File: config.mk
export PLATFORM = asap7
export DESIGN_NAME = seg7_scan_ctrl
export DESIGN_NICKNAME = d
export VERILOG_FILES = /design/src/rtl/seg7_pkg.sv /design/src/rtl/seg7_phase_timer.sv /design/src/rtl/seg7_scan_ctrl.sv
export SDC_FILE = /design/constraint.sdc
export NUM_CORES = 1
export LEC_CHECK = 0
export ABC_AREA = 1
export ABC_CLOCK_PERIOD_IN_PS = 620
export BUFFER_PORTS_ARGS = -buffer_cell BUFx2_ASAP7_75t_R
export CAP_MARGIN = 20
export CORE_ASPECT_RATIO = 1.5
export CORE_MARGIN = 2
export CORE_UTILIZATION = 60
export CORNER = TC
export CTS_CLUSTER_SIZE = 28
export DETAILED_ROUTE_END_ITERATION = 16
export PLACE_DENSITY = 0.82
export SLEW_MARGIN = 25
export SYNTH_ARGS = -nofsm -noshare
export SYNTH_HDL_FRONTEND = slang
export SYNTH_SLANG_ARGS = --single-unit
File: constraint.sdc
# times in ps, capacitances in fF
create_clock -name clk -period 620 [get_ports clk]
set_input_delay 124 -clock clk [delete_from_list [all_inputs] [get_ports clk]]
set_output_delay 124 -clock clk [all_outputs]
set_load 1 [all_outputs]
File: src/rtl/seg7_pkg.sv
// Shared types for the 7-segment scan controller.
package seg7_pkg;
  typedef enum logic [1:0] {S_IDLE, S_SHOW, S_BLANK} scan_state_t;
  localparam int DIGIT_W = 2;
  typedef logic [DIGIT_W-1:0] digit_t;
endpackage

File: src/rtl/seg7_phase_timer.sv
// Loadable down-counter; expire_o is high during the last cycle of a phase.
module seg7_phase_timer #(
  parameter int CNT_W = 4
) (
  input  logic             clk,
  input  logic             rst_n,
  input  logic             load_i,
  input  logic [CNT_W-1:0] load_val_i,
  output logic             expire_o
);
  logic [CNT_W-1:0] cnt_q, cnt_d;

  always_comb begin
    cnt_d = cnt_q;
    if (load_i)
      cnt_d = load_val_i;
    else if (cnt_q != '0)
      cnt_d = cnt_q - CNT_W'(1);
  end

  always_ff @(posedge clk or negedge rst_n) begin
    if (!rst_n) cnt_q <= '0;
    else        cnt_q <= cnt_d;
  end

  assign expire_o = (cnt_q == CNT_W'(1));
endmodule

File: src/rtl/seg7_scan_ctrl.sv
// Multiplexed scan controller for a common-anode 7-segment display with a
// double-buffered frame. Define SEG7_LZB_EN to enable leading-zero blanking.
module seg7_scan_ctrl
  import seg7_pkg::*;
#(
  parameter int NUM_DIGITS   = 4,
  parameter int REFRESH_DIV  = 50000,
  parameter int BLANK_CYCLES = 16
) (
  input  logic                          clk,
  input  logic                          rst_n,
  input  logic                          enable,
  input  logic                          load,
  input  logic [DIGIT_W*NUM_DIGITS-1:0] data_in,
  output logic [DIGIT_W-1:0]            bcd_out,
  output logic [NUM_DIGITS-1:0]         digit_an,
  output logic                          frame_done
);
  localparam int MAX_PH  = (REFRESH_DIV > BLANK_CYCLES) ? REFRESH_DIV : BLANK_CYCLES;
  localparam int CNT_W   = $clog2(MAX_PH + 1);
  localparam int IDX_W   = $clog2(NUM_DIGITS);
  localparam int FRAME_W = DIGIT_W * NUM_DIGITS;
  localparam logic [CNT_W-1:0] SHOW_LEN  = CNT_W'(REFRESH_DIV);
  localparam logic [CNT_W-1:0] BLANK_LEN = CNT_W'(BLANK_CYCLES);
  localparam logic [IDX_W-1:0] LAST_IDX  = IDX_W'(NUM_DIGITS - 1);

  scan_state_t          state_q, state_d;
  logic [IDX_W-1:0]     idx_q, idx_d, idx_nxt;
  logic [FRAME_W-1:0]   pend_q, pend_d, act_q, act_d;
  logic [NUM_DIGITS-1:0] an_q, an_d;
  digit_t               bcd_q, bcd_d;
  logic                 fd_q, fd_d;
  logic                 t_load, t_expire;
  logic [CNT_W-1:0]     t_val;

  function automatic digit_t digit_of(input logic [FRAME_W-1:0] f,
                                      input logic [IDX_W-1:0] i);
    return f[int'(i)*DIGIT_W +: DIGIT_W];
  endfunction

  // A digit is dark when it and every more significant digit are zero.
  function automatic logic lzb_dark(input logic [FRAME_W-1:0] f,
                                    input logic [IDX_W-1:0] i);
    logic dark;
    dark = 1'b0;
`ifdef SEG7_LZB_EN
    dark = (i != '0);
    for (int j = 0; j < NUM_DIGITS; j++)
      if (j >= int'(i) && f[j*DIGIT_W +: DIGIT_W] != '0) dark = 1'b0;
`endif
    return dark;
  endfunction

  seg7_phase_timer #(.CNT_W(CNT_W)) u_timer (
    .clk        (clk),
    .rst_n      (rst_n),
    .load_i     (t_load),
    .load_val_i (t_val),
    .expire_o   (t_expire)
  );

  always_comb begin
    state_d = state_q;
    idx_d   = idx_q;
    pend_d  = load ? data_in : pend_q;
    act_d   = act_q;
    t_load  = 1'b0;
    t_val   = '0;
    fd_d    = 1'b0;
    idx_nxt = (idx_q == LAST_IDX) ? '0 : idx_q + IDX_W'(1);

    if (!enable) begin
      state_d = S_IDLE;
      idx_d   = '0;
      t_load  = 1'b1;
    end else begin
      case (state_q)
        S_IDLE: begin
          state_d = S_SHOW;
          idx_d   = '0;
          act_d   = pend_q;
          t_load  = 1'b1;
          t_val   = SHOW_LEN;
        end
        S_SHOW: begin
          if (t_expire) begin
            fd_d   = (idx_q == LAST_IDX);
            t_load = 1'b1;
            if (BLANK_CYCLES > 0) begin
              state_d = S_BLANK;
              t_val   = BLANK_LEN;
            end else begin
              idx_d = idx_nxt;
              t_val = SHOW_LEN;
              if (idx_nxt == '0) act_d = pend_q;
            end
          end
        end
        S_BLANK: begin
          if (t_expire) begin
            state_d = S_SHOW;
            idx_d   = idx_nxt;
            t_load  = 1'b1;
            t_val   = SHOW_LEN;
            if (idx_nxt == '0) act_d = pend_q;
          end
        end
        default: state_d = S_IDLE;
      endcase
    end

    // Outputs are registered from the next state so anode and value move together.
    an_d  = '1;
    bcd_d = bcd_q;
    if (state_d == S_SHOW) begin
      bcd_d = digit_of(act_d, idx_d);
      if (!lzb_dark(act_d, idx_d)) an_d[idx_d] = 1'b0;
    end
  end

  always_ff @(posedge clk or negedge rst_n) begin
    if (!rst_n) begin
      state_q <= S_IDLE;
      idx_q   <= '0;
      pend_q  <= '0;
      act_q   <= '0;
      an_q    <= '1;
      bcd_q   <= '0;
      fd_q    <= 1'b0;
    end else begin
      state_q <= state_d;
      idx_q   <= idx_d;
      pend_q  <= pend_d;
      act_q   <= act_d;
      an_q    <= an_d;
      bcd_q   <= bcd_d;
      fd_q    <= fd_d;
    end
  end

  assign digit_an   = an_q;
  assign bcd_out    = bcd_q;
  assign frame_done = fd_q;
endmodule
======== Word level (Yosys, flattened, before mapping) ========
Index checks and enable logic that the tools add are counted.
word-level totals
  register bits ........................... 43
  input bits .............................. 12
  output and inout port bits .............. 7
  word-level logic and storage cells ...... 52
operators by class
  add/subtract/negate cells ............... 2
  order comparisons ....................... 2
  equal/unequal tests ..................... 5
  shifts and indexed selects .............. 1
  mux-type cells .......................... 27
  bitwise logic cells ..................... 1
  reductions and logical operators ........ 6
operator list
  operator               number
  $mux 16                4
  $pmux 16 s3            1
  $mux 8                 3
  $eq 16x1->1 const B    1
  $pmux 8 s2             1
  $reduce_bool 16->1     1
  $sub 16x1->16 const B  1
  $mux 2                 6
  $shiftx 8x4->2         1
  $mux 1                 6
  $pmux 2 s3             1
  $mux 5                 1
  $eq 2x1->1 const B     2
  $eq 2x2->1 const B     2
  $logic_not 2->1        2
  $mux 4                 1
  $not 4->4              1
  $pmux 2 s2             1
  $lt 2x3->1 const B     1
  $add 2x1->2 const B    1
  $demux 1 s2            1
  $ge 2x1->1 const B     1
  $pmux 1 s2             1
  $reduce_bool 2->1      1
  2 further kinds        2

======== Longest topological paths before layout ========
Gate-level depths: netlist (run 1).
  word-level depth ........................ 11
  depth in mapped cells ................... 12
  mapped depth without buffers ............ 12

======== Cells and area by module ========
A second synthesis (run 1) with hierarchy kept.
second synthesis, totals
  cell total of the unflattened synthesis .. 284
  area, all modules ....................... 39.512 um2
modules (own cells, without submodules)
  module            instances  cells an instance  area an instance (um2)  sequential area each (um2)
  seg7_scan_ctrl    1          145                20.587                  10.235
  seg7_phase_timer  1          139                18.925                  6.065

======== Worst setup path after synthesis (run 1) ========
No wires, ideal clock.
  path kind ............................... flip-flop to flip-flop
  from .................................... reg u_timer.cnt_q[13]
  to ...................................... reg u_timer.cnt_q[14]
  setup time .............................. 24.7 ps
  arrival time ............................ 279.0 ps
  required time ........................... 595.3 ps
  slack ................................... 316.2 ps
  stages on the path, launching flop included .. 10
  buffers on the path ..................... 0
  period minus slack after synthesis ...... 303.8 ps
  path through ............................ DFFASRHQNx1 -> NAND2x2 -> NOR2x2 -> NAND2x2 -> NOR2x2 -> MAJx2 -> NOR2x2 -> INVx2 -> AO21x1 -> AOI21x1
between the ends
  longest elaborated chain between the ends .. 5
  elaborated cells between the ends (all ways) .. 12
  classes of those cells .................. 1 x add/sub; 1 x eq/ne; 8 x mux; 2 x reduce/logical
RTL lines
  item                                                                   line                    source
  start, declared                                                        seg7_phase_timer.sv:11  logic [CNT_W-1:0] cnt_q, cnt_d;
  start signal, assigned                                                 seg7_phase_timer.sv:23  else cnt_q <= cnt_d;
  parallel branches: the longest is 5 deep, another holds $sub 16x1->16  -
Parallel ways; which one is timed is not known. The select of a mux whose other input is x is not followed.
A chain may end at the register's enable or synchronous reset.

======== Worst setup path in the final report (run 1) ========
  from .................................... reg u_timer.cnt_q[13]
  to ...................................... reg u_timer.cnt_q[2]
between the ends
  longest elaborated chain between the ends .. 5
  elaborated cells between the ends (all ways) .. 7
  classes of those cells .................. 1 x eq/ne; 4 x mux; 2 x reduce/logical
RTL lines
  item                                          line                                         source
  $eq 16x1->1                                   seg7_phase_timer.sv:26                       assign expire_o = (cnt_q == CNT_W'(1));
  $mux 1                                        seg7_scan_ctrl.sv:86, seg7_scan_ctrl.sv:100
  $pmux 1 s2                                    seg7_scan_ctrl.sv:77                         case (state_q)
  $mux 1                                        seg7_scan_ctrl.sv:72                         if (!enable) begin
  $mux 16 or $reduce_bool 2->1 (tied branches)  -
Parallel ways exist; a longest one is shown, timed or not.

==> metrics.md, run 1 <==
| Metric | Value |
|---|---|
| M3 capacity usage during global routing | `13.1%` |
| Largest area contributor in the synthesized netlist | `DFFASRHQNx1_ASAP7_75t_R` |
| Leakage Power | `25.2 nW` |
| Count of max-cap constraint violations | `0` |
| Share of Yosys cell area claimed by the top area cell type | `44.8%` |
| Final standard cell area without fillers | `41.5 sq um` |
| Maximum net fanout on the critical path | `8` |
| Post-synthesis sequential area ratio | `44.8%` |
| Data required time at the worst endpoint | `671 ps` |
| Post-detailed-route via-to-cell ratio | `5.68` |
| Residual DRC count | `0` |
| Relative max-transition margin | `40.6%` |
| Sort of element at the start of the critical path | `flop` |
| Crit. End Element | `flop` |
| Final setup TNS | `0 ps` |
| Worst reg-to-reg setup slack | `271 ps` |
| Part of the cycle the worst path needs | `56.3%` |
| Clock skew | `6.47 ps` |
| Fraction of final layout cells with drive strength greater than 1 | `24.4%` |
| TritonCTS clock tree | `done` |
| VDD IR max | `1.20 mV` |
| Drt total wl | `583 microns` |
| Number of cell instances on the worst register-to-register path | `8` |
| Post-CTS sizing | `0` |
| Buffer levels on the longest clock path | `2` |
| Placement Rows | `34` |
| Async S/R FF share, synth | `100%` |
| Post-Syn Area | `36.4 sq um` |
| Capturing point of the worst reg2reg path | `u_timer.cnt_q[2]$_DFFE_PN0P_` |
| Number of I/O port buffers | `18` |
| Status | `complete, no violations` |
| Die height | `13.5 microns` |
| GR M4 Demand/Resource | `2.07%` |
| Share of synthesized cell area in full adder, half adder and majority cells | `0.361%` |
| Die extent in x | `10.4 microns` |
| Critical path class | `flop to flop` |
| Post-Syn Instances | `250` |
| GRT M2 Usage | `9.03%` |
| Number of setup buffers added after CTS | `0` |
| Die ar. | `140 sq um` |
| Share of the synthesized netlist area taken by xor and xnor gates | `2.64%` |
| Per-cell routed wire length | `1.54 microns` |
| Clock transition time at the flip-flop clock pins of the worst setup and hold paths | `41 ps` |
| Overall via count from detail_route | `2154` |
| Number of clock sinks seen by CTS | `43` |
| Wire length of the first global-routing pass | `982 microns` |
| Total GRT Usage | `5.33%` |
| Final setup violating endpoints | `0` |
| Cell types with the largest area share after synthesis | `DFFASRHQNx1_ASAP7_75t_R, NOR2x1_ASAP7_75t_R, AOI21x1_ASAP7_75t_R` |
| Clock latency on the worst-skew pair | `56 ps` |
| Dominant combinational cell family by area after synthesis | `simple AND/OR/NAND/NOR gates` |
| Cell area reported after detailed placement | `40.9 sq um` |
| Number of buffers inserted during clock tree synthesis | `5` |
| Highest clock rate | `2860 MHz` |
| Area share of and/or/nand/nor cells after synthesis | `29.6%` |
| Root buf cell | `BUFx2_ASAP7_75t_R` |
| Grt total ovfl | `0` |
| Endpoint of the most critical setup path | `u_timer.cnt_q[2]$_DFFE_PN0P_` |
| H-tree depth | `2` |
| Classification of the worst-slack hold path | `flop to flop` |
| Power per cell area | `3970 nW/um^2` |
| Count of nets after finishing | `322` |
| Post-route minimum period | `349 ps` |
| Slew at the pin closest to its max-slew limit | `190 ps` |
| Unrepaired setup endpoints after global routing | `no` |
| Post-synthesis area per instance | `0.146 sq um` |
| Worst setup path startpoint | `u_timer.cnt_q[13]$_DFFE_PN0P_` |
| Count of pins on the block boundary | `19` |
| Final hold violations | `0` |
| Library cells used by synthesis | `32` |
| Maximum number of pins on one net before global-route repair | `44` |
| Initial core utilization | `63.3%` |
| Vias in the first global route | `2165` |
| Reg-to-reg startpoint | `u_timer.cnt_q[13]$_DFFE_PN0P_` |
| Cell with the most instances after synthesis | `DFFASRHQNx1_ASAP7_75t_R` |
| Post-route antenna net violation count | `0` |
| Yosys synthesis warning count | `1` |
| Weighted congestion at the end of routability-driven global placement | `0.520` |
| Placeable core region | `57.5 sq um` |
| Most used routing layer in global routing | `M3` |
| Number of flip-flops and latches in the synthesized netlist | `43` |
| Number of buffers inserted by hold repair at cts | `0` |
| Total count of max-transition violations in the final report | `0` |
| Compound-Gate Fraction of Synth Area | `16.6%` |
| Top cells by count, synth | `DFFASRHQNx1_ASAP7_75t_R, NOR2x1_ASAP7_75t_R, INVx1_ASAP7_75t_R, NAND2x1_ASAP7_75t_R, AO21x1_ASAP7_75t_R` |
| Arrival time worst endpoint | `400 ps` |
| Number of DRC markers after the initial detailed-route iteration | `27` |
| HPWL Detailed | `474 microns` |
| P&R area growth vs syn | `14.1%` |
| Diode count | `0` |
| Main synth FF type | `DFFASRHQNx1_ASAP7_75t_R` |
| Iteration count of the initial detailed-routing pass | `4` |
## through the flow
stage               std cells  setup WS, ps  power, mW  util [%]  hold WS [ps]
floorplan                 292           316      0.122         -          65.2
global placement          371           273      0.129      71.2          67.5
global route              379           260      0.171      72.2          68.1
finish                    379           271      0.165      72.2          65.6
CTS                       379           269      0.166      72.2          65.3
detailed placement        371           267      0.129      71.2          67.7
## flip-flops by register name, indices dropped and copies added (netlist names)
| name | cells |
|---|---|
| u_timer.cnt_q | 16 |
| idx_q | 2 |
| bcd_out | 2 |
| pend_q | 8 |
| state_q | 2 |
| act_q | 8 |
| digit_an | 4 |
| frame_done | 1 |
## final cells by class
class / count / area [sq um]
tie: 43 / 1.88
timing repair buffer: 18 / 1.31
tap: 68 / 1.98
fill: 323 / 16.0
inverter: 32 / 1.55
multi-input combinational: 167 / 17.9
clock inverter: 3 / 0.233
sequential: 43 / 16.3
clock buffer: 5 / 0.365
## power breakdown
| part | switching (mW) | internal (mW) | total (mW) | leakage (nW) |
|---|---|---|---|---|
| logic | 0.0295 | 0.0208 | 0.0503 | 17.4 |
| clock network | 0.0276 | 0.0104 | 0.0380 | 0.597 |
| registers | 0.00709 | 0.0696 | 0.0767 | 7.23 |
| total | 0.0641 | 0.101 | 0.165 | 25.2 |
## kinds of logic (layout without fill, tap and decap cells)
logic type               after synthesis  count (layout)
buffers and inverters                 39              58
AND/OR/NAND/NOR                      104             104
XOR/XNOR                               6               6
adder cells (fa/ha/maj)                1               1
other                                  1              43
flip-flops                            43              43
AO/OA/AOI/OAI                         56              56
## worst min-delay path by stage
stage	from	to	slack, ps	cells after the start
2_1_floorplan	act_q[6]$_DFF_PN0_	act_q[6]$_DFF_PN0_	65	2
3_3_place_gp	act_q[6]$_DFF_PN0_	act_q[6]$_DFF_PN0_	68	2
3_5_place_dp	act_q[6]$_DFF_PN0_	act_q[6]$_DFF_PN0_	68	2
4_1_cts	act_q[6]$_DFF_PN0_	act_q[6]$_DFF_PN0_	65	2
5_1_grt	act_q[6]$_DFF_PN0_	act_q[6]$_DFF_PN0_	68	2
6_report	act_q[6]$_DFF_PN0_	act_q[6]$_DFF_PN0_	66	2
## cell usage in the layout, fill, tap and decap left out
cell type                 n
NOR2x1_ASAP7_75t_R       35
DFFASRHQNx1_ASAP7_75t_R  43
AO21x1_ASAP7_75t_R       17
AND4x2_ASAP7_75t_R        2
AND5x1_ASAP7_75t_R        1
INVx2_ASAP7_75t_R         2
INVx3_ASAP7_75t_R         2
OR3x1_ASAP7_75t_R         2
OA211x2_ASAP7_75t_R       2
NOR2x2_ASAP7_75t_R        8
OAI21x1_ASAP7_75t_R      11
AOI21x1_ASAP7_75t_R      16
AOI211x1_ASAP7_75t_R      2
TIEHIx1_ASAP7_75t_R      43
OA21x2_ASAP7_75t_R        8
XNOR2x2_ASAP7_75t_R       4
MAJx2_ASAP7_75t_R         1
AND2x2_ASAP7_75t_R        8
INVx1_ASAP7_75t_R        28
INVx4_ASAP7_75t_R         2
AND3x1_ASAP7_75t_R       11
BUFx2_ASAP7_75t_R        23
OR4x2_ASAP7_75t_R         1
INVx6_ASAP7_75t_R         1
NAND2x1_ASAP7_75t_R      19
NAND3x1_ASAP7_75t_R       4
XOR2x2_ASAP7_75t_R        2
NAND2x2_ASAP7_75t_R       9
AND2x4_ASAP7_75t_R        1
NOR3x1_ASAP7_75t_R        3
## metal layers
metal  share of wire, %  wire (microns)
M2                   33             190
M3                   58             340
M4                  7.4              43
M5                  1.5               9
M6                    0               0
M7                    0               0
## critical path: stages (launching register included)
cell                     delay (ps)
DFFASRHQNx1_ASAP7_75t_R          91
NAND2x2_ASAP7_75t_R              29
NOR2x2_ASAP7_75t_R               21
NAND2x2_ASAP7_75t_R              18
NOR2x2_ASAP7_75t_R               22
MAJx2_ASAP7_75t_R                38
NOR2x2_ASAP7_75t_R               25
AND3x1_ASAP7_75t_R               69
AOI211x1_ASAP7_75t_R             26
Power figures use the tool's default switching activity.
==> run 2, diff against run 1 <==
--- a/config.mk
+++ b/config.mk
@@ -6,16 +6,16 @@
 export NUM_CORES = 1
 export LEC_CHECK = 0
 export ABC_AREA = 1
-export ABC_CLOCK_PERIOD_IN_PS = 620
+export ABC_CLOCK_PERIOD_IN_PS = 280
 export BUFFER_PORTS_ARGS = -buffer_cell BUFx2_ASAP7_75t_R
 export CAP_MARGIN = 20
 export CORE_ASPECT_RATIO = 1.5
 export CORE_MARGIN = 2
-export CORE_UTILIZATION = 60
+export CORE_UTILIZATION = 54
 export CORNER = TC
 export CTS_CLUSTER_SIZE = 28
 export DETAILED_ROUTE_END_ITERATION = 16
-export PLACE_DENSITY = 0.82
+export PLACE_DENSITY = 0.78
 export SLEW_MARGIN = 25
 export SYNTH_ARGS = -nofsm -noshare
 export SYNTH_HDL_FRONTEND = slang
==> constraint.sdc (replaced) <==
# times in ps, capacitances in fF
create_clock -name clk -period 280 [get_ports clk]
set_input_delay 56 -clock clk [delete_from_list [all_inputs] [get_ports clk]]
set_output_delay 56 -clock clk [all_outputs]
set_load 1 [all_outputs]
==> run 2 against run 1 <==
The flow now finishes with violations (setup timing). Die area up 7.3%. Sequential share of layout area down 5.4 points. Critical path depth up 4. Setup slack worse by 300 ps. Clock skew down 1.3 ps. Fmax up 13%. Highest routed layer unchanged.
==> metrics.md, run 2 (synthesis results as in run 1) <==
| Metric | Value |
|---|---|
| Number of clock sinks seen by CTS | `43 (unchanged)` |
| Total GRT Usage | `5.73% (+0.40 points)` |
| Residual DRC count | `0 (unchanged)` |
| Clock transition time at the flip-flop clock pins of the worst setup and hold paths | `38 ps (-3 ps)` |
| Slowest Stage Delay on Critical Path | `88 ps (-3 ps)` |
| Classification of the worst-slack hold path | `primary input to flop` |
| Number of DRC markers after the initial detailed-route iteration | `29 (+7.4%)` |
| Reg-to-reg startpoint | `u_timer.cnt_q[0]$_DFFE_PN0P_` |
| Count of max-cap constraint violations | `0 (unchanged)` |
| Per-cell routed wire length | `1.51 microns (-1.9%)` |
| Unrepaired setup endpoints after global routing | `yes` |
| Power spent charging and discharging nets | `147 uW (+130%)` |
| Placeable core region | `64.6 sq um (+12%)` |
| Post-route setup slack | `-28.1 ps (-299 ps)` |
| Sum of internal, switching and leakage power | `424 uW (+160%)` |
| Post-route antenna net violation count | `0 (unchanged)` |
| HPWL Detailed | `522 microns (+10%)` |
| Cell occurring most often along the worst timing path | `AOI21x1_ASAP7_75t_R` |
| Critical path class | `flop to flop` |
| Total count of max-transition violations in the final report | `0 (unchanged)` |
| H-tree depth | `2 (unchanged)` |
| Number of cell instances on the worst register-to-register path | `12 (+4)` |
| Die height | `14.1 microns (+3.8%)` |
| Maximum number of pins on one net before global-route repair | `30 (-32%)` |
| Arrival time worst endpoint | `345 ps (-55 ps)` |
| Power per cell area | `8790 nW/um^2 (+120%)` |
| P&R area growth vs syn | `32.5%` |
| Wire length of the first global-routing pass | `1.12 mm (+14%)` |
| Die ar. | `150 sq um (+7.3%)` |
| Clk network pwr share | `23.8% (+0.8 points)` |
| Count of pins on the block boundary | `19 (unchanged)` |
| Leakage Power | `36.4 nW (+44%)` |
| Largest regs | `u_timer.cnt_q (16), act_q (8), pend_q (8)` |
| Status | `finished with violations` |
| Iteration count of the initial detailed-routing pass | `2 (-2)` |
| Data required time at the worst endpoint | `317 ps (-354 ps)` |
| Endpoint of the most critical setup path | `bcd_out[0]$_DFFE_PN0P_` |
| Power share of the sequential group | `39.2% (-7.3 points)` |
| Multi-input gate area in the final layout | `18.3 sq um (+2.4%)` |
| Number of flip-flops in the largest register | `16 (unchanged)` |
| Fraction of final layout cells with drive strength greater than 1 | `39.6% (+15 points)` |
| Post-route minimum period | `308 ps (-41.0 ps)` |
| Combinational share of power | `37.0% (+6.5 points)` |
| Root buf cell | `BUFx2_ASAP7_75t_R` |
| Die extent in x | `10.7 microns (+3.3%)` |
| Largest Register | `u_timer.cnt_q` |
| Filler-free cell count of the finished design | `448 (+18%)` |
| Grt total ovfl | `0 (unchanged)` |
| Clock latency on the worst-skew pair | `54 ps (-2 ps)` |
| Final hold violations | `0 (unchanged)` |
| Sort of element at the start of the critical path | `flop` |
| Most common library cell in the layout ignoring fill and taps | `BUFx3_ASAP7_75t_R` |
| Maximum net fanout on the critical path | `6 (-2)` |
| Number of buffers inserted during clock tree synthesis | `5 (unchanged)` |
| Final setup violating endpoints | `24 (+24)` |
| TritonCTS clock tree | `done` |
| Buffer levels on the longest clock path | `2 (unchanged)` |
| Worst reg-to-reg setup slack | `-28 ps (-299 ps)` |
| Placement Rows | `36 (+5.9%)` |
| VDD IR max | `3.21 mV (+170%)` |
| Initial core utilization | `56.4% (-6.9 points)` |
| Switching Fraction | `34.7% (-4.2 points)` |
| Capturing point of the worst reg2reg path | `bcd_out[0]$_DFFE_PN0P_` |
| Diode count | `0 (unchanged)` |
| Part of the cycle the worst path needs | `110% (+54 points)` |
| Number of placed instances with taps included | `429 (+16%)` |
| Overall via count from detail_route | `2510 (+17%)` |
| Crit. End Element | `flop` |
| Drt total wl | `676 microns (+16%)` |
| Post-detailed-route via-to-cell ratio | `5.60 (-1.4%)` |
| Vias in the first global route | `2489 (+15%)` |
| Total area of sequential cells | `16.3 sq um (unchanged)` |
| Final-layout fill cell count | `326 (+0.93%)` |
| Library cell contributing the largest single delay on the critical path | `DFFASRHQNx1_ASAP7_75t_R` |
| Count of nets after finishing | `388 (+20%)` |
| Number of I/O port buffers | `18 (unchanged)` |
| Cell Chain, Critical Path | `INVx4, NAND2x2, NOR2x2, NAND2x2, NOR2x2, BUFx3, NAND2x1, AOI21x1, OAI21x1, AOI21x1, AOI21x1, AOI21x1` |
| Clock skew | `5.20 ps (-1.26 ps)` |
| Commonest non-fill, non-tap cells in the layout | `BUFx3_ASAP7_75t_R, DFFASRHQNx1_ASAP7_75t_R, TIEHIx1_ASAP7_75t_R` |
| Number of buffers inserted by hold repair at cts | `0 (unchanged)` |
| Weighted congestion at the end of routability-driven global placement | `0.555 (+6.7%)` |
| Internal Dissipation | `277 uW (+170%)` |
| Violated checks | `setup timing` |
| Worst setup path startpoint | `u_timer.cnt_q[0]$_DFFE_PN0P_` |
| Highest clock rate | `3250 MHz (+13%)` |
| Relative max-transition margin | `57.9% (+17 points)` |
| Slew at the pin closest to its max-slew limit | `135 ps (-55.6 ps)` |
==> run 2: cell count changes in the layout (fill, tap and decap cells not counted), moves of 2 or more <==
| cell | delta |
|---|---|
| BUFx6f_ASAP7_75t_R | +4 |
| AND2x4_ASAP7_75t_R | +2 |
| INVx2_ASAP7_75t_R | +4 |
| INVx1_ASAP7_75t_R | -5 |
| NOR2x2_ASAP7_75t_R | +2 |
| AND2x2_ASAP7_75t_R | -2 |
| BUFx3_ASAP7_75t_R | +61 |
| NOR2x1_ASAP7_75t_R | -2 |
==> run 2: worst min-delay path by stage <==
stage                      startpoint                endpoint  slack [ps]  cells past startpoint
5_1_grt                    data_in[2]   pend_q[2]$_DFFE_PN0P_           8                      2
3_3_place_gp   bcd_out[0]$_DFFE_PN0P_  bcd_out[0]$_DFFE_PN0P_          71                      2
3_5_place_dp   bcd_out[0]$_DFFE_PN0P_  bcd_out[0]$_DFFE_PN0P_          72                      2
2_1_floorplan                   rst_n   digit_an[0]$_DFF_PN1_          29                      0
6_report                   data_in[3]   pend_q[3]$_DFFE_PN0P_          14                      2
4_1_cts                    data_in[1]   pend_q[1]$_DFFE_PN0P_          13                      2
==> run 2: final cells by class <==
class	count	share of cell area [%]
well taps	72	4.35
repair buffers	83	15.0
clock buffers	7	1.54
flip-flops and latches	43	33.8
multi-input cells	168	38.0
tie cells	43	3.90
inverters	32	3.39
==> run 2: per-layer routing <==
metal  vias to the layer above  global-route usage, %  wire length [microns]
M7                           -                      0                      0
M6                           0                      0                      0
M5                           0                   1.28                      8
M4                           8                   1.79                     48
M3                         101                   14.2                    407
M2                        1392                   10.0                    212
M1                        1009                      -                      -
==> run 2: stage by stage <==
step / worst slack, ps / setup TNS, ps / util, % / cell area, sq um / hold WS, ps
floorplan: -18.4 / -192 / - / 38.3 / 29.3
global placement: -22.8 / -275 / 71.2 / 46.0 / 70.7
detailed placement: -26.4 / -336 / 71.2 / 46.0 / 71.6
CTS: -24.9 / -329 / 74.0 / 47.8 / 13.4
global route: -37.7 / -642 / 74.7 / 48.2 / 8.48
finish: -28.1 / -388 / 74.7 / 48.2 / 13.9
==> run 2: worst max-delay path: cells and delay by family, from the launching register on <==
kind	cells	cell delay (ps)
AND/OR/NAND/NOR	5	67
buffers and inverters	2	41
flip-flops	1	88
AO/OA/AOI/OAI	5	92
==> run 2: power by group through the flow <==
| stage | sequential (mW) | clock, mW | combinational [mW] |
|---|---|---|---|
| final | 0.166 | 0.101 | 0.157 |
| after global routing | 0.167 | 0.107 | 0.164 |
| after CTS | 0.166 | 0.101 | 0.153 |
| after detailed placement | 0.171 | 0 | 0.146 |
| after global placement | 0.171 | 0 | 0.146 |
| after floorplan | 0.172 | 0 | 0.0985 |
==> run 2: timing repair <==
item	4_1_cts	5_1_grt
cloned	1	0
hold endpoints to repair	0	0
setup endpoints to repair	30	33
setup buffers	8	3
resized for setup	8	3
pin swaps	14	5
==> run 3, diff against run 2 <==
--- a/config.mk
+++ b/config.mk
@@ -6,16 +6,16 @@
 export NUM_CORES = 1
 export LEC_CHECK = 0
 export ABC_AREA = 1
-export ABC_CLOCK_PERIOD_IN_PS = 280
+export ABC_CLOCK_PERIOD_IN_PS = 310
 export BUFFER_PORTS_ARGS = -buffer_cell BUFx2_ASAP7_75t_R
 export CAP_MARGIN = 20
 export CORE_ASPECT_RATIO = 1.5
 export CORE_MARGIN = 2
-export CORE_UTILIZATION = 54
+export CORE_UTILIZATION = 60
 export CORNER = TC
 export CTS_CLUSTER_SIZE = 28
 export DETAILED_ROUTE_END_ITERATION = 16
-export PLACE_DENSITY = 0.78
+export PLACE_DENSITY = 0.82
 export SLEW_MARGIN = 25
 export SYNTH_ARGS = -nofsm -noshare
 export SYNTH_HDL_FRONTEND = slang
==> constraint.sdc (replaced) <==
# times in ps, capacitances in fF
create_clock -name clk -period 310 [get_ports clk]
set_input_delay 46.5 -clock clk [delete_from_list [all_inputs] [get_ports clk]]
set_output_delay 46.5 -clock clk [all_outputs]
set_load 1 [all_outputs]
==> run 3 against run 2 <==
Count of clock-buffer cells in the layout increased by 1. Combinational power shrank 21%. Sequential share of layout area increased by 1.8 points. Via count decreased by 2.9%. Total power decreased by 15%. Worst hold slack got worse by 7.8 ps. Die area shrank 6.8%. Flip-flop and latch count did not move. Register-to-register slack gained 30 ps. Sequential power is 9.6% lower. Final cell count shrank 5.4%. Non-clock buffer count shrank 21. Highest routed layer unchanged. The run now ends clean.
==> metrics.md, run 3 (synthesis results as in run 1) <==
| Metric | Value |
|---|---|
| Status | `complete, no violations` |
| Worst setup path startpoint | `u_timer.cnt_q[6]$_DFFE_PN0P_` |
| Per-cell routed wire length | `1.54 microns (+2.2%)` |
| Power per cell area | `7880 nW/um^2 (-10%)` |
| Worst Hold End | `pend_q[7]$_DFFE_PN0P_` |
| Drt total wl | `654 microns (-3.3%)` |
| Initial core utilization | `63.3% (+6.9 points)` |
| Relative max-transition margin | `56.7% (-1.3 points)` |
| Fraction of final layout cells with drive strength greater than 1 | `34.6% (-5.1 points)` |
| Placement Rows | `34 (-5.6%)` |
| Sort of element at the start of the critical path | `flop` |
| Leakage Power | `32.4 nW (-11%)` |
| Number of cell instances on the worst register-to-register path | `11 (-1)` |
| Total GRT Usage | `5.94% (+0.22 points)` |
| Commonest non-fill, non-tap cells in the layout | `DFFASRHQNx1_ASAP7_75t_R, TIEHIx1_ASAP7_75t_R, BUFx3_ASAP7_75t_R` |
| Sum of internal, switching and leakage power | `360 uW (-15%)` |
| Worst Min Path Start | `data_in[7]` |
| Clock latency on the worst-skew pair | `55 ps (about the same)` |
| Residual DRC count | `0 (unchanged)` |
| Slew at the pin closest to its max-slew limit | `139 ps (+4.03 ps)` |
| Crit. End Element | `flop` |
| Weighted congestion at the end of routability-driven global placement | `0.530 (-4.5%)` |
| Highest clock rate | `3250 MHz (about the same)` |
| Die height | `13.5 microns (-3.7%)` |
| Number of clock sinks seen by CTS | `43 (unchanged)` |
| Vias in the first global route | `2355 (-5.4%)` |
| Wire length of the first global-routing pass | `1.09 mm (-2.1%)` |
| Cell area reported after detailed placement | `43.0 sq um (-6.5%)` |
| Final setup violating endpoints | `0 (-100%)` |
| Maximum net fanout on the critical path | `5 (-1)` |
| Clock skew | `5.43 ps (+0.227 ps)` |
| Count of pins on the block boundary | `19 (unchanged)` |
| Critical path class | `flop to flop` |
| Post-route antenna net violation count | `0 (unchanged)` |
| VDD IR max | `1.86 mV (-42%)` |
| Reg-to-reg startpoint | `u_timer.cnt_q[6]$_DFFE_PN0P_` |
| HPWL Detailed | `497 microns (-4.7%)` |
| Buffer levels on the longest clock path | `2 (unchanged)` |
| Hold-critical path depth | `2 (unchanged)` |
| Die ar. | `140 sq um (-6.8%)` |
| Die extent in x | `10.4 microns (-3.2%)` |
| Count of nets after finishing | `367 (-5.4%)` |
| H-tree depth | `2 (unchanged)` |
| Number of buffers inserted during clock tree synthesis | `5 (unchanged)` |
| Final hold violations | `0 (unchanged)` |
| Number of I/O port buffers | `18 (unchanged)` |
| Data required time at the worst endpoint | `347 ps (+30 ps)` |
| Grt total ovfl | `0 (unchanged)` |
| Post-detailed-route via-to-cell ratio | `5.75 (+2.5%)` |
| Maximum number of pins on one net before global-route repair | `31 (+3.3%)` |
| Part of the cycle the worst path needs | `99.3% (-11 points)` |
| Number of DRC markers after the initial detailed-route iteration | `35 (+21%)` |
| Number of flip-flops in the largest register | `16 (unchanged)` |
| Diode count | `0 (unchanged)` |
| Root buf cell | `BUFx2_ASAP7_75t_R` |
| Largest Register | `u_timer.cnt_q` |
| Post-route minimum period | `308 ps (-0.269 ps)` |
| Arrival time worst endpoint | `345 ps (about the same)` |
| Capturing point of the worst reg2reg path | `bcd_out[1]$_DFFE_PN0P_` |
| Total count of max-transition violations in the final report | `0 (unchanged)` |
| Largest regs | `u_timer.cnt_q (16), act_q (8), pend_q (8)` |
| Worst reg-to-reg setup slack | `2 ps (+30 ps)` |
| Overall via count from detail_route | `2436 (-2.9%)` |
| P&R area growth vs syn | `25.6%` |
| Clock transition time at the flip-flop clock pins of the worst setup and hold paths | `37 ps (about the same)` |
| Placeable core region | `57.5 sq um (-11%)` |
| Final standard cell area without fillers | `45.7 sq um (-5.2%)` |
| Unrepaired setup endpoints after global routing | `yes` |
| Count of max-cap constraint violations | `0 (unchanged)` |
| Iteration count of the initial detailed-routing pass | `3 (+1)` |
| Classification of the worst-slack hold path | `primary input to flop` |
| TritonCTS clock tree | `done` |
run 3: how the worst max path moves through the flow:
stage                                                to  slack (ps)  cells past startpoint
after floorplan           u_timer.cnt_q[14]$_DFFE_PN0P_           6                      9
after global placement           bcd_out[1]$_DFFE_PN0P_          -1                     12
after detailed placement         bcd_out[0]$_DFFE_PN0P_          -4                     12
after CTS                        bcd_out[0]$_DFFE_PN0P_           2                     10
after global routing             bcd_out[1]$_DFFE_PN0P_          -5                     11
final                            bcd_out[1]$_DFFE_PN0P_           2                     11
run 3: stage by stage:
stage	util (%)	std cells	setup slack [ps]	hold slack (ps)	TNS, ps
2_1_floorplan	-	292	6.24	19.8	0
3_3_place_gp	74.8	394	-1.33	67.7	-2.27
3_5_place_dp	74.8	394	-4.08	68.2	-8.74
4_1_cts	77.6	412	2.14	2.55	0
5_1_grt	79.5	424	-5.47	0.889	-10.8
6_report	79.5	424	2.19	6.16	0
run 3: repair_timing:
action                                  CTS  global route
pin swaps                                 8            11
hold buffers                              0             7
endpoints found under the setup margin    5             7
setup buffers                             9             5
cloned                                    1             0
gates resized for setup                   2             3
endpoints found under the hold margin     0             7
run 3: cell type report:
type / count / area [sq um]
multi-input combinational: 168 / 18.2
sequential: 43 / 16.3
fill: 286 / 11.8
timing repair buffer: 62 / 5.12
tap: 68 / 1.98
tie: 43 / 1.88
inverter: 32 / 1.57
clock buffer: 8 / 0.714
run 3: routing by layer:
metal | wire length, microns | track usage (%) | part of all wire [%]
M4 | 51 | 1.79 | 7.8
M2 | 199 | 10.5 | 30
M6 | 0 | 0 | 0
M5 | 11 | 1.68 | 1.7
M7 | 0 | 0 | 0
M3 | 392 | 14.5 | 60
run 3: power breakdown:
part	total, mW	leakage (nW)	internal [mW]	switching (mW)
logic	0.124	24.3	0.0561	0.0676
registers	0.150	7.23	0.139	0.0109
clock network	0.0866	0.784	0.0362	0.0504
run 3: critical path: stages (launching register included):
cell,delay (ps)
DFFASRHQNx1_ASAP7_75t_R,70
NAND2x1_ASAP7_75t_R,29
NOR2x2_ASAP7_75t_R,23
INVx2_ASAP7_75t_R,12
NOR2x1_ASAP7_75t_R,15
NAND2x1_ASAP7_75t_R,27
OAI21x1_ASAP7_75t_R,29
AOI21x1_ASAP7_75t_R,18
NOR2x1_ASAP7_75t_R,18
AOI21x1_ASAP7_75t_R,17
AOI21x1_ASAP7_75t_R,16
AOI21x1_ASAP7_75t_R,14
